**src/rtl/dfe_notch_pkg.sv**
```systemverilog
// Shared constants and types for the DFE notch-filter coefficient bank.
// Coefficients are S16.14; 16'h4000 is unity.
package dfe_notch_pkg;

   localparam int NUM_COEFF = 5;

   localparam logic [7:0] CTRL_OFF     = 8'h00;
   localparam logic [7:0] STATUS_OFF   = 8'h04;
   localparam logic [7:0] COEFF_BASE   = 8'h10;
   localparam logic [7:0] STAGE_STRIDE = 8'h20;
   localparam logic [7:0] ACTIVE_BIT   = 8'h80;

   // Packed {b0,b1,b2,a1,a2}, b0 in the MSBs.
   localparam logic [79:0] RST_STAGE0 = {16'h4000, 16'h678E, 16'h4000, 16'h6502, 16'h3CE4};
   localparam logic [79:0] RST_STAGE1 = {16'h4000, 16'h4000, 16'h4000, 16'h3E6D, 16'h3CE4};
   localparam logic [79:0] RST_STAGEN = {16'h4000, 64'h0};

   typedef enum logic {
      IDLE    = 1'b0,
      PENDING = 1'b1
   } commit_state_e;

   function automatic logic [79:0] rst_coeff(input int stage);
      case (stage)
         0:       rst_coeff = RST_STAGE0;
         1:       rst_coeff = RST_STAGE1;
         default: rst_coeff = RST_STAGEN;
      endcase
   endfunction

endpackage

```
**src/rtl/notch_coeff_stage.sv**
```systemverilog
// One biquad's coefficient set: shadow/active register pairs and bypass bit.
// Copy takes the shadow values held before any write landing on the same edge.
module notch_coeff_stage
   import dfe_notch_pkg::*;
#(
   parameter int                          WIDTH     = 16,
   parameter logic [NUM_COEFF*WIDTH-1:0]  RST_COEFF = '0
) (
   input  logic                         clk,
   input  logic                         rst_n,
   input  logic                         wr_en,
   input  logic [2:0]                   wr_idx,
   input  logic [WIDTH-1:0]             wr_data,
   input  logic                         bypass_wr_en,
   input  logic                         bypass_wr_data,
   input  logic                         copy,
   output logic [NUM_COEFF*WIDTH-1:0]   shadow_o,
   output logic [NUM_COEFF*WIDTH-1:0]   active_o,
   output logic                         bypass_shadow_o,
   output logic                         bypass_active_o
);

   logic [WIDTH-1:0] shadow_q [NUM_COEFF];
   logic [WIDTH-1:0] shadow_d [NUM_COEFF];
   logic [WIDTH-1:0] active_q [NUM_COEFF];
   logic [WIDTH-1:0] active_d [NUM_COEFF];
   logic             bypass_shadow_q, bypass_shadow_d;
   logic             bypass_active_q, bypass_active_d;

   always_comb begin
      for (int k = 0; k < NUM_COEFF; k++) begin
         shadow_d[k] = (wr_en && (wr_idx == 3'(k))) ? wr_data : shadow_q[k];
         active_d[k] = copy ? shadow_q[k] : active_q[k];
      end
      bypass_shadow_d = bypass_wr_en ? bypass_wr_data : bypass_shadow_q;
      bypass_active_d = copy ? bypass_shadow_q : bypass_active_q;
   end

   always_ff @(posedge clk or negedge rst_n) begin
      if (!rst_n) begin
         for (int k = 0; k < NUM_COEFF; k++) begin
            shadow_q[k] <= RST_COEFF[(NUM_COEFF-1-k)*WIDTH +: WIDTH];
            active_q[k] <= RST_COEFF[(NUM_COEFF-1-k)*WIDTH +: WIDTH];
         end
         bypass_shadow_q <= 1'b0;
         bypass_active_q <= 1'b0;
      end else begin
         for (int k = 0; k < NUM_COEFF; k++) begin
            shadow_q[k] <= shadow_d[k];
            active_q[k] <= active_d[k];
         end
         bypass_shadow_q <= bypass_shadow_d;
         bypass_active_q <= bypass_active_d;
      end
   end

   always_comb begin
      shadow_o = '0;
      active_o = '0;
      for (int k = 0; k < NUM_COEFF; k++) begin
         shadow_o[(NUM_COEFF-1-k)*WIDTH +: WIDTH] = shadow_q[k];
         active_o[(NUM_COEFF-1-k)*WIDTH +: WIDTH] = active_q[k];
      end
   end

   assign bypass_shadow_o = bypass_shadow_q;
   assign bypass_active_o = bypass_active_q;

endmodule

```
**src/rtl/notch_coeff_apb.sv**
```systemverilog
// APB coefficient bank for the cascaded notch filters: shadow registers are
// written by software and copied to the active set on the sample strobe after a commit.
module notch_coeff_apb
   import dfe_notch_pkg::*;
#(
   parameter int WIDTH      = 16,
   parameter int NUM_STAGES = 2,
   parameter int ADDR_WIDTH = 8
) (
   input  logic                                  CLK,
   input  logic                                  rst_n,
   input  logic                                  PSEL,
   input  logic                                  PENABLE,
   input  logic                                  PWRITE,
   input  logic [ADDR_WIDTH-1:0]                 PADDR,
   input  logic [31:0]                           PWDATA,
   output logic [31:0]                           PRDATA,
   output logic                                  PREADY,
   output logic                                  PSLVERR,
   input  logic                                  sample_strobe,
   output logic [NUM_STAGES*NUM_COEFF*WIDTH-1:0] coeff_out,
   output logic [NUM_STAGES-1:0]                 bypass_out,
   output logic                                  commit_pending
);

   localparam int SW = NUM_COEFF * WIDTH;

   commit_state_e state_q, state_d;
   logic          done_q, done_d;

   logic [7:0]  addr_s, off_s, rel_s;
   logic [2:0]  stage_idx_s, coeff_idx_s;
   logic        acc_s, wr_s, is_act_s, ctrl_hit_s, status_hit_s, coeff_hit_s, err_s;
   logic [31:0] rdata_s;
   logic [SW-1:0]    sel_shadow_s, sel_active_s;
   logic [WIDTH-1:0] sel_word_s;
   logic [SW-1:0]    shadow_flat_s [NUM_STAGES];
   logic [NUM_STAGES-1:0] byp_shadow_s, coeff_wr_s;
   logic        ctrl_wr_s, commit_wr_s, w1c_s, copy_s;
   logic        unused_pwdata_s;

   assign addr_s          = 8'(PADDR);
   assign unused_pwdata_s = ^PWDATA[31:WIDTH];

   // Address decode, error detection and combinational read mux.
   always_comb begin
      acc_s        = PSEL & PENABLE;
      wr_s         = acc_s & PWRITE;
      is_act_s     = (addr_s & ACTIVE_BIT) != 8'h00;
      off_s        = addr_s & ~ACTIVE_BIT;
      rel_s        = off_s - COEFF_BASE;
      stage_idx_s  = 3'(rel_s / STAGE_STRIDE);
      coeff_idx_s  = 3'((rel_s % STAGE_STRIDE) >> 2);
      ctrl_hit_s   = addr_s == CTRL_OFF;
      status_hit_s = addr_s == STATUS_OFF;
      coeff_hit_s  = (addr_s[1:0] == 2'b00) && (off_s >= COEFF_BASE) &&
                     (int'(coeff_idx_s) < NUM_COEFF) && (int'(stage_idx_s) < NUM_STAGES);

      sel_shadow_s = '0;
      sel_active_s = '0;
      for (int s = 0; s < NUM_STAGES; s++) begin
         sel_shadow_s = (stage_idx_s == 3'(s)) ? shadow_flat_s[s] : sel_shadow_s;
         sel_active_s = (stage_idx_s == 3'(s)) ? coeff_out[s*SW +: SW] : sel_active_s;
      end
      sel_word_s = '0;
      for (int k = 0; k < NUM_COEFF; k++) begin
         sel_word_s = (coeff_idx_s != 3'(k)) ? sel_word_s :
                      is_act_s ? sel_active_s[(NUM_COEFF-1-k)*WIDTH +: WIDTH] :
                                 sel_shadow_s[(NUM_COEFF-1-k)*WIDTH +: WIDTH];
      end

      err_s   = 1'b0;
      rdata_s = 32'h0;
      if (!acc_s) begin
         err_s   = 1'b0;
         rdata_s = 32'h0;
      end else if (ctrl_hit_s) begin
         rdata_s = 32'(byp_shadow_s) << 8;
      end else if (status_hit_s) begin
         err_s   = PWRITE & PWDATA[0];
         rdata_s = err_s ? 32'h0 : {30'h0, done_q, state_q == PENDING};
      end else if (coeff_hit_s) begin
         err_s   = PWRITE & is_act_s;
         rdata_s = err_s ? 32'h0 : 32'(sel_word_s);
      end else begin
         err_s   = 1'b1;
         rdata_s = 32'h0;
      end
   end

   // Write strobes; errored accesses never reach any register.
   always_comb begin
      ctrl_wr_s   = wr_s & ctrl_hit_s;
      commit_wr_s = ctrl_wr_s & PWDATA[0];
      w1c_s       = wr_s & status_hit_s & ~err_s & PWDATA[1];
      copy_s      = (state_q == PENDING) & sample_strobe;
      for (int s = 0; s < NUM_STAGES; s++) begin
         coeff_wr_s[s] = wr_s & coeff_hit_s & ~is_act_s & (stage_idx_s == 3'(s));
      end
   end

   // Commit FSM next state and sticky DONE; a set on the copy edge beats a clear.
   always_comb begin
      state_d = state_q;
      case (state_q)
         IDLE:    state_d = commit_wr_s ? PENDING : IDLE;
         PENDING: state_d = sample_strobe ? IDLE : PENDING;
         default: state_d = IDLE;
      endcase
      done_d = copy_s ? 1'b1 : (w1c_s ? 1'b0 : done_q);
   end

   // Commit state and DONE registers.
   always_ff @(posedge CLK or negedge rst_n) begin
      if (!rst_n) begin
         state_q <= IDLE;
         done_q  <= 1'b0;
      end else begin
         state_q <= state_d;
         done_q  <= done_d;
      end
   end

   for (genvar s = 0; s < NUM_STAGES; s++) begin : g_stage
      notch_coeff_stage #(
         .WIDTH     (WIDTH),
         .RST_COEFF (rst_coeff(s))
      ) u_stage (
         .clk             (CLK),
         .rst_n           (rst_n),
         .wr_en           (coeff_wr_s[s]),
         .wr_idx          (coeff_idx_s),
         .wr_data         (PWDATA[WIDTH-1:0]),
         .bypass_wr_en    (ctrl_wr_s),
         .bypass_wr_data  (PWDATA[8+s]),
         .copy            (copy_s),
         .shadow_o        (shadow_flat_s[s]),
         .active_o        (coeff_out[s*SW +: SW]),
         .bypass_shadow_o (byp_shadow_s[s]),
         .bypass_active_o (bypass_out[s])
      );
   end

   assign PRDATA         = rdata_s;
   assign PSLVERR        = err_s;
   assign PREADY         = 1'b1;
   assign commit_pending = state_q == PENDING;

endmodule

```
**config.mk**
```make
export PLATFORM = ihp-sg13g2
export DESIGN_NAME = notch_coeff_apb
export DESIGN_NICKNAME = d
export VERILOG_FILES = /design/src/rtl/dfe_notch_pkg.sv /design/src/rtl/notch_coeff_stage.sv /design/src/rtl/notch_coeff_apb.sv
export SDC_FILE = /design/constraint.sdc
export NUM_CORES = 1
export LEC_CHECK = 0
export BUFFER_PORTS_ARGS = -buffer_cell sg13g2_buf_2
export CORE_AREA = 18 18 244 247
export DETAILED_ROUTE_END_ITERATION = 10
export DIE_AREA = 0 0 262 265
export HOLD_SLACK_MARGIN = 0.12
export PLACE_DENSITY = 0.85
export SLEW_MARGIN = 20
export SYNTH_ARGS = -nofsm -noshare
export SYNTH_HDL_FRONTEND = slang
export SYNTH_SLANG_ARGS = --single-unit
```
**constraint.sdc**
```tcl
create_clock -name CLK -period 1.3 [get_ports CLK]
set_input_delay 0.13 -clock CLK [delete_from_list [all_inputs] [get_ports CLK]]
set_output_delay 0.13 -clock CLK [all_outputs]
set_load 0.01 [all_outputs]
```
==> reports/qor.yml, run 1 <==
clk_latency_ps: 320
ff2ff_setup_slack_ps: 220
ys_ff_latch: 326
critPathCaptureType: "output port"
wire_per_inst_um: 38.8
grt_pass1_vias: 13459
layout_commonest_cell: "mux2_1"
final_hold_viol_count: 0
mostFrequentLayoutCells: "mux2_1, buf_2, buf_1, dfrbpq_1, dfrbpq_2"
tns_ps: -2320
relSlewSlack_pct: 87.1
grt_use_total_pct: 13.8
start_util_pct: 57.3
critPathLaunchType: "flip-flop"
syn_area_um2: 29300
fin_util_pct: 73.3
leakage_nw: 1220
hold_class: "primary input to flip-flop"
critPathBufInv: 2
viasPerCell: 6.96
antennaDiodeCount: 0
via_count: 13774
grt_max_degree: 9
setup_viol: 16
postSynthAreaPerCell_um2: 20.9
netlist_instances: 1399
synthToLayoutAreaGrowth_pct: 28.0
synthTopCellsByArea: "dfrbpq_1, mux2_1, o21ai_1"
path_delay_family: "simple AND/OR/NAND/NOR gates"
crit_type: "flip-flop to output port"
drtAntennaViolNets: 0
yosysUniqueCellTypes: 34
drt-pass1-iter-count: 5
worstRegToRegCells: 5
violations: "setup timing"
dp.cells: 1810
cts_inserted_buffers: 50
clock-sinks: 326
synth_top_cell_by_area: "dfrbpq_1"
tightest_slew_ps: 324
drive_above_1_share_pct: 29.8
die_area_um2: 69400
numPortBuffers: 209
drc: 0
preCtsSetupSlack_ps: -270
hold_start: "PWDATA[0]"
place_hpwl_mm: 55.9
slew_viol_final: 0
dieWidth_um: 262
max_freq_mhz: 647
crit_required_ps: 1170
min_to: "g_stage[0].u_stage.shadow_o[32]$_DFFE_PN0P_"
final_cell_area_um2: 37500
cts_root_buffer: "buf_8"
hold_depth: 3
rsz0062_at_grt: "true"
nWellTaps: 0
antenna_found_initial: 0
slowest_delay_ps: 220
placed_cell_area_um2: 33500
fin_crit_ps: 1550
wirelength_mm: 76.8
core.rowCount: 60
ys.flop_type: "dfrbpq_1"
fin_skew_ps: 6.38
clk_path_buf_depth: 3
r2r-start: "commit_pending$_DFF_PN0_"
status: "complete, but fails checks"
io_pins: 243
reg2reg_to: "g_stage[0].u_stage.active_o[15]$_DFFE_PN0P_"
powerDensity_nw_per_um2: 634
ys_seq_area_share_pct: 54.5
synth_warnings: 1
drv_fanout: 0
die_h_um: 265
timing.hold.ws_ps: 140
overflow: 0
ir_drop_mv: 27.9
htree_levels: 3
core-area_um2: 51200
fin_cells: 1979
crit_start: "g_stage[1].u_stage.shadow_o[25]$_DFFE_PN1P_"
slowest_stage: "o21ai_1"
dr.first_iter.drc_count: 1124
clk_pin_slew_ps: 30
grt_pass1_wl_mm: 109
gp_routability_congestion: 0.550
crit_chain: "mux2_1 > or3_1 > nand4_1 > o21ai_1 > nand3_1 > buf_4 > buf_8"
arrival_ps: 1420
maxCapViolations: 0
fin_ws_ps: -246
final_nets: 2019
power_mw: 23.8
synth.top_cell.area_share_pct: 54.5
finalCritPeriodShare_pct: 119
cts_tree: "done"
path_max_fanout: 2
[how the worst max path moves through the flow]
stage,endpoint,slack [ps],cells after the start
detailed placement,PRDATA[5],-270,10
floorplan,PRDATA[10],70,7
global route,PRDATA[9],-330,7
CTS,PRDATA[9],-220,7
finish,PRDATA[9],-250,7
global placement,PRDATA[5],-210,10
[cell families after synthesis]
kind of cell / share of synthesized area [%]
buf+inv: 5.66
other cells: 0.0495
mux: 24.1
flops: 54.5
xor+xnor: 0.0495
simple gates: 9.69
compound gates: 5.95
[worst reg2reg max path, stage by stage, from the launching register on]
cell and delay, ps:
dfrbpq_1 170, nand2_1 60, buf_1 150, buf_4 170
buf_1 200, mux2_1 210
[cells in the mapped netlist, drive strengths merged, types with 14 or more instances]
library cell  number
nor2b             30
nand4             59
nor2              14
nand2b            17
dfrbpq           326
a21oi             73
inv               51
nand3             58
mux2             387
nand2             72
a22oi             14
buf              150
o21ai             83
[repair_timing]
item	CTS	global route
hold buffers	17	0
setup buffers	53	41
pin swaps	65	49
endpoints found under the setup margin	16	16
gates resized for setup	139	49
hold endpoints to repair	50	0
[power by group]
part	internal [mW]	switching, mW
Sequential	13.7	0.0333
Combinational	0.509	0.650
Clock	5.84	3.04
Total	20.0	3.72
[sequential cells by signal (all words and copies together), names as in the netlist]
name                             cells
g_stage.u_stage.active_o           160
g_stage.u_stage.shadow_o           160
g_stage.u_stage.bypass_active_o      2
g_stage.u_stage.bypass_shadow_o      2
commit_pending                       1
done_q                               1
[cell type report]
type	instances	area, um^2
inverters	51	279
repair buffers	657	6710
tie cells	17	123
clock buffers	57	2390
multi-input cells	870	11800
flip-flops and latches	326	16200
fillers	1912	13700
clock inverters	1	7.26
[per-layer routing]
| metal | up-vias | GRT usage, % | routed length, um |
|---|---|---|---|
| Metal1 | 6378 | - | - |
| Metal2 | 6583 | 35.2 | 39000 |
| Metal3 | 794 | 20.6 | 32000 |
| Metal4 | 19 | 1.04 | 5700 |
| Metal5 | - | 0 | 110 |
Note: power is estimated with default switching activity, not from simulation.
==> inputs of run 2 (changes only) <==
--- a/config.mk
+++ b/config.mk
@@ -9,6 +9,7 @@
 export CORE_AREA = 18 18 244 247
 export DETAILED_ROUTE_END_ITERATION = 10
 export DIE_AREA = 0 0 262 265
+export GPL_TIMING_DRIVEN = 0
 export HOLD_SLACK_MARGIN = 0.12
 export PLACE_DENSITY = 0.85
 export SLEW_MARGIN = 20
==> constraint.sdc (replaced) <==
create_clock -name CLK -period 1.5 [get_ports CLK]
set_input_delay 0.15 -clock CLK [delete_from_list [all_inputs] [get_ports CLK]]
set_output_delay 0.15 -clock CLK [all_outputs]
set_load 0.01 [all_outputs]
==> reports/qor.yml, run 2 (same netlist as run 1, synthesis figures left out) <==
status: "complete, but fails checks"  # unchanged
violations: "setup timing"  # unchanged
grt_use_metal3_pct: 26.2  # was 20.6%
antenna_found_initial: 0  # unchanged
final_hold_viol_count: 0  # unchanged
core-area_um2: 51200  # unchanged
power_mw: 20.9  # was 23.8 mW
overflow: 0  # unchanged
gr-usage-metal4_pct: 4.19  # was 1.04%
cts_inserted_buffers: 50  # unchanged
crit_chain: "buf_2 > buf_8 > buf_4 > nor3_1 > buf_1 > buf_4 > nand3_1 > nand4_1 > o21ai_1 > nand3_1 > buf_2"  # was mux2_1 > or3_1 > nand4_1 > o21ai_1 > nand3_1 > buf_4 > buf_8
ff2ff_setup_slack_ps: 50  # was 220 ps
clock-sinks: 326  # unchanged
rsz0062_at_grt: "true"  # unchanged
combPwrFrac_pct: 5.8  # was 4.9%
path_delay_family: "buffers and inverters"  # was simple AND/OR/NAND/NOR gates
wirelength_mm: 94.1  # was 76.8 mm
grt_pass1_wl_mm: 127  # was 109 mm
drive_above_1_share_pct: 24.4  # was 29.8%
crit_type: "primary input to output port"  # was flip-flop to output port
maxCapViolations: 0  # unchanged
use_metal2_pct: 39.2  # was 35.2%
core.rowCount: 60  # unchanged
place_hpwl_mm: 68.2  # was 55.9 mm
nWellTaps: 0  # unchanged
setup_viol: 44  # was 16
numPortBuffers: 195  # was 209
dieWidth_um: 262  # unchanged
start_util_pct: 57.3  # unchanged
grt_busiest_layer: "Metal2"  # unchanged
synthToLayoutAreaGrowth_pct: 26.6  # was 28.0%
die_h_um: 265  # unchanged
placed_cell_area_um2: 32400  # was 33500 um^2
fin_ws_ps: -267  # was -246 ps
p_seq_share_pct: 56.9  # was 57.7%
pwr-share-clk_pct: 37.3  # was 37.4%
viasPerCell: 7.72  # was 6.96
gp_routability_congestion: 0.562  # was 0.550
crit_required_ps: 1350  # was 1170 ps
arrival_ps: 1620  # was 1420 ps
grt_use_total_pct: 17.0  # was 13.8%
dr.first_iter.drc_count: 1626  # was 1124
hold_depth: 2  # was 3
mostFrequentLayoutCells: "mux2_1, dfrbpq_1, buf_2, buf_1, o21ai_1"  # was mux2_1, buf_2, buf_1, dfrbpq_1, dfrbpq_2
drt-pass1-iter-count: 5  # unchanged
slowest_delay_ps: 240  # was 220 ps
critPathCaptureType: "output port"  # unchanged
powerDensity_nw_per_um2: 562  # was 634 nW/um^2
fin_crit_ps: 1770
p_sw_share_pct: 16.5  # was 15.7%
io_pins: 243  # unchanged
grt_max_degree: 9  # unchanged
cts_root_buffer: "buf_8"  # unchanged
slowest_stage: "o21ai_1"  # unchanged
crit_cells: 11  # was 7
tightest_slew_ps: 412  # was 324 ps
drc: 0  # unchanged
ir_drop_mv: 9.80  # was 27.9 mV
clk_pin_slew_ps: 30  # about the same
drtAntennaViolNets: 0  # unchanged
clk_latency_ps: 330  # was 320 ps
htree_levels: 3  # unchanged
path_max_fanout: 8  # was 2
via_count: 14644  # was 13774
max_freq_mhz: 566
final_cell_area_um2: 37100  # was 37500 um^2
cts_tree: "done"  # unchanged
hold_class: "primary input to flip-flop"  # unchanged
final_nets: 1937  # was 2019
die_area_um2: 69400  # unchanged
preCtsSetupSlack_ps: -1260  # was -270 ps
fin_util_pct: 72.5  # was 73.3%
slew_viol_final: 0  # unchanged
wire_per_inst_um: 49.6  # was 38.8 um
p_sw_mw: 3.44  # was 3.72 mW
leakage_nw: 1250  # was 1220 nW
drv_fanout: 0  # unchanged
antennaDiodeCount: 0  # unchanged
critPathBufInv: 6  # was 2
internal_power_mw: 17.4  # was 20.0 mW
fin_skew_ps: 11.4  # was 6.38 ps
layout_commonest_cell: "mux2_1"  # unchanged
critPathLaunchType: "primary input"  # was flip-flop
finalCritPeriodShare_pct: 118
fill_cells: 1867  # was 1912
worstRegToRegCells: 7  # was 5
grt_pass1_vias: 14037  # was 13459
relSlewSlack_pct: 83.6  # was 87.1%
clk_path_buf_depth: 3  # unchanged
run 2: cell count changes in the layout (fill, tap and decap cells not counted), moves of 16 or more:
cell / previous run / this run
buf_8: 63 / 47
dfrbpq_1: 206 / 322
buf_2: 280 / 252
buf_16: 52 / 70
dfrbpq_2: 120 / 4
buf_1: 268 / 210
run 2: metal layers:
| metal | wire length (um) | share of wire, % | vias to the layer above |
|---|---|---|---|
| Metal5 | 810 | 0.86 | - |
| Metal4 | 12500 | 13 | 89 |
| Metal3 | 40300 | 43 | 1301 |
| Metal2 | 40500 | 43 | 7033 |
| Metal1 | - | - | 6221 |
run 2: area by class of cell:
| cell class | count | area (um^2) | share of cell area, % |
|---|---|---|---|
| Buffer | 142 | 1740 | 4.69 |
| Clock buffer | 57 | 2390 | 6.44 |
| Clock inverter | 1 | 7.26 | 0.0196 |
| Inverter | 51 | 279 | 0.753 |
| Multi-Input combinational cell | 870 | 11800 | 31.9 |
| Sequential cell | 326 | 16000 | 43.1 |
| Tie cell | 17 | 123 | 0.333 |
| Timing Repair Buffer | 433 | 4750 | 12.8 |
run 2: repair_timing:
item	4_1_cts	5_1_grt
endpoints found under the setup margin	102	125
pin swaps	46	46
setup buffers	35	28
resized for setup	217	70
hold buffers	8	0
endpoints found under the hold margin	11	0
run 2: worst paths after layout:
check / from / endpoint
min: PWDATA[4] / g_stage[1].u_stage.shadow_o[36]$_DFFE_PN0P_
max: PADDR[6] / PRDATA[9]
min in group asynchronous: rst_n / g_stage[1].u_stage.active_o[47]$_DFFE_PN0P_
min reg2reg: g_stage[0].u_stage.shadow_o[2]$_DFFE_PN1P_ / g_stage[0].u_stage.shadow_o[2]$_DFFE_PN1P_
max in group asynchronous: rst_n / g_stage[1].u_stage.active_o[78]$_DFFE_PN1P_
max reg2reg: commit_pending$_DFF_PN0_ / g_stage[0].u_stage.active_o[10]$_DFFE_PN1P_
run 2: power by group through the flow:
stage	Combinational [mW]	Sequential [mW]	Clock [mW]
3_5_place_dp	0.860	12.0	0
5_1_grt	1.25	11.9	7.97
4_1_cts	1.07	11.9	7.64
6_report	1.21	11.9	7.77
2_1_floorplan	0.396	12.0	0
3_3_place_gp	0.717	12.1	0
run 2: through the flow:
stage	setup TNS [ps]	std cells	hold WS [ps]
final	-3490	1897	167
after global routing	-3410	1897	156
after CTS	-1790	1873	150
after detailed placement	-60100	1777	286
after global placement	-863980	1609	281
after floorplan	0	1414	226
==> inputs of run 3 (changes only) <==
--- a/config.mk
+++ b/config.mk
@@ -6,9 +6,13 @@
 export NUM_CORES = 1
 export LEC_CHECK = 0
 export BUFFER_PORTS_ARGS = -buffer_cell sg13g2_buf_2
-export CORE_AREA = 18 18 244 247
+export CAP_MARGIN = 20
+export CELL_PAD_IN_SITES_DETAIL_PLACEMENT = 1
+export CELL_PAD_IN_SITES_GLOBAL_PLACEMENT = 2
+export CORE_AREA = 18 18 287 290
+export CTS_CLUSTER_DIAMETER = 60
 export DETAILED_ROUTE_END_ITERATION = 10
-export DIE_AREA = 0 0 262 265
+export DIE_AREA = 0 0 305 308
 export GPL_TIMING_DRIVEN = 0
 export HOLD_SLACK_MARGIN = 0.12
 export PLACE_DENSITY = 0.85
==> reports/qor.yml, run 3 (same netlist as run 1, synthesis figures left out) <==
fin_crit_ps: 1690  # was 1770 ps
dieWidth_um: 305  # was 262 um
final_hold_viol_count: 0  # unchanged
maxCapViolations: 0  # unchanged
numPortBuffers: 195  # unchanged
start_util_pct: 40.7  # was 57.3%
tightest_slew_ps: 457  # was 412 ps
viasPerCell: 7.25  # was 7.72
wirelength_mm: 101  # was 94.1 mm
slew_viol_final: 0  # unchanged
crit_type: "primary input to output port"  # unchanged
rsz0062_at_grt: "true"  # unchanged
status: "complete, but fails checks"  # unchanged
fin_ws_ps: -194  # was -267 ps
final_nets: 1949  # was 1937
die_h_um: 308  # was 265 um
clk_path_buf_depth: 3  # unchanged
dr.first_iter.drc_count: 1230  # was 1626
critPathLaunchType: "primary input"  # unchanged
setup_viol: 27  # was 44
drt-pass1-iter-count: 5  # unchanged
drv_fanout: 0  # unchanged
clk_pin_slew_ps: 30  # about the same
leakage_nw: 2280  # was 1250 nW
wire_per_inst_um: 52.9  # was 49.6 um
grt_max_degree: 9  # unchanged
cts_root_buffer: "buf_8"  # unchanged
path_max_fanout: 8  # unchanged
core.rowCount: 71  # was 60
nWellTaps: 0  # unchanged
drc: 0  # unchanged
powerDensity_nw_per_um2: 563  # was 562 nW/um^2
critPathCaptureType: "output port"  # unchanged
place_hpwl_mm: 76.5  # was 68.2 mm
max_freq_mhz: 590  # was 566 MHz
final_cell_area_um2: 37800  # was 37100 um^2
finalCritPeriodShare_pct: 113  # was 118%
ir_drop_mv: 9.39  # was 9.80 mV
io_pins: 243  # unchanged
cts_tree: "done"  # unchanged
layout_commonest_cell: "mux2_1"  # unchanged
hold_class: "primary input to flip-flop"  # unchanged
grt_use_total_pct: 13.4  # was 17.0%
clock-sinks: 326  # unchanged
synthToLayoutAreaGrowth_pct: 29.1  # was 26.6%
crit_required_ps: 1350  # about the same
gp_routability_congestion: 0.528  # was 0.562
via_count: 13915  # was 14644
overflow: 0  # unchanged
arrival_ps: 1540  # was 1620 ps
grt_pass1_wl_mm: 135  # was 127 mm
die_area_um2: 93900  # was 69400 um^2
htree_levels: 3  # unchanged
core-area_um2: 72000  # was 51200 um^2
fin_skew_ps: 16.6  # was 11.4 ps
antenna_found_initial: 0  # unchanged
grt_pass1_vias: 13942  # was 14037
cts_inserted_buffers: 53  # was 50
antennaDiodeCount: 0  # unchanged
drtAntennaViolNets: 0  # unchanged
timing.hold.ws_ps: 120  # was 167 ps
relSlewSlack_pct: 81.8  # was 83.6%
drive_above_1_share_pct: 26.0  # was 24.4%
mostFrequentLayoutCells: "mux2_1, dfrbpq_1, buf_2, buf_1, o21ai_1"  # unchanged
placed_cell_area_um2: 32400  # about the same
preCtsSetupSlack_ps: -1330  # was -1260 ps
clk_latency_ps: 330  # about the same
violations: "setup timing"  # unchanged
run 3: cell count changes in the layout (fill, tap and decap cells not counted), moves of 3 or more:
cell	before	now
buf_1	210	199
buf_16	70	77
buf_2	252	249
buf_8	47	66
inv_2	2	5
dfrbpq_1	322	318
dfrbpq_2	4	8
inv_1	50	57
run 3: worst paths after layout:
kind,startpoint,endpoint,slack [ps],depth (start not counted)
min in group asynchronous,rst_n,g_stage[1].u_stage.shadow_o[16]$_DFFE_PN1P_,320,2
setup reg to reg,commit_pending$_DFF_PN0_,g_stage[1].u_stage.active_o[46]$_DFFE_PN1P_,20,8
setup / recovery,PADDR[3],PRDATA[9],-190,11
hold reg to reg,g_stage[0].u_stage.shadow_o[26]$_DFFE_PN1P_,g_stage[0].u_stage.shadow_o[26]$_DFFE_PN1P_,300,2
max in group asynchronous,rst_n,g_stage[0].u_stage.shadow_o[35]$_DFFE_PN0P_,140,6
hold / removal,PWDATA[12],g_stage[0].u_stage.shadow_o[12]$_DFFE_PN1P_,120,2
run 3: layout make-up:
class / count / area, um^2
flip-flops and latches: 326 / 16000
tie cells: 17 / 123
inverters: 51 / 279
fillers: 4369 / 34200
repair buffers: 444 / 5170
multi-input cells: 870 / 11800
plain buffers: 140 / 1880
clock inverters: 11 / 67.1
clock buffers: 60 / 2480
run 3: worst max-delay path: stages:
cell,delay (ps)
buf_2,100
buf_4,130
buf_8,90
nand2_2,60
buf_4,120
nor2_2,150
buf_8,120
buf_8,90
nand3b_1,250
nand3_1,150
buf_2,130
run 3: layer usage:
metal | wire length, um | track usage, %
Metal2 | 49800 | 32.0
Metal3 | 45500 | 21.8
Metal4 | 5920 | 1.12
Metal5 | 312 | 0
run 3: power breakdown:
group / total, mW / switching [mW] / internal (mW)
clock network: 8.13 / 2.85 / 5.28
registers: 11.9 / 0.0281 / 11.8
logic: 1.29 / 0.732 / 0.557
run 3: what timing repair did:
item                                   CTS  global route
gates cloned                             0             0
pin swaps                               61            62
setup endpoints to repair              150           119
endpoints found under the hold margin   11             0
gates resized for setup                267            94
setup buffers                           38            40
hold buffers                             7             0
run 3: per-stage QoR:
step           instances  setup TNS, ps  power [mW]  utilization [%]
2_1_floorplan       1414              0        12.4                -
3_3_place_gp        1609        -905090        12.8             43.3
3_5_place_dp        1775         -88920        12.9             45.0
4_1_cts             1884          -1870        21.1             51.2
5_1_grt             1919          -5650        21.6             52.5
6_report            1919          -2430        21.3             52.5
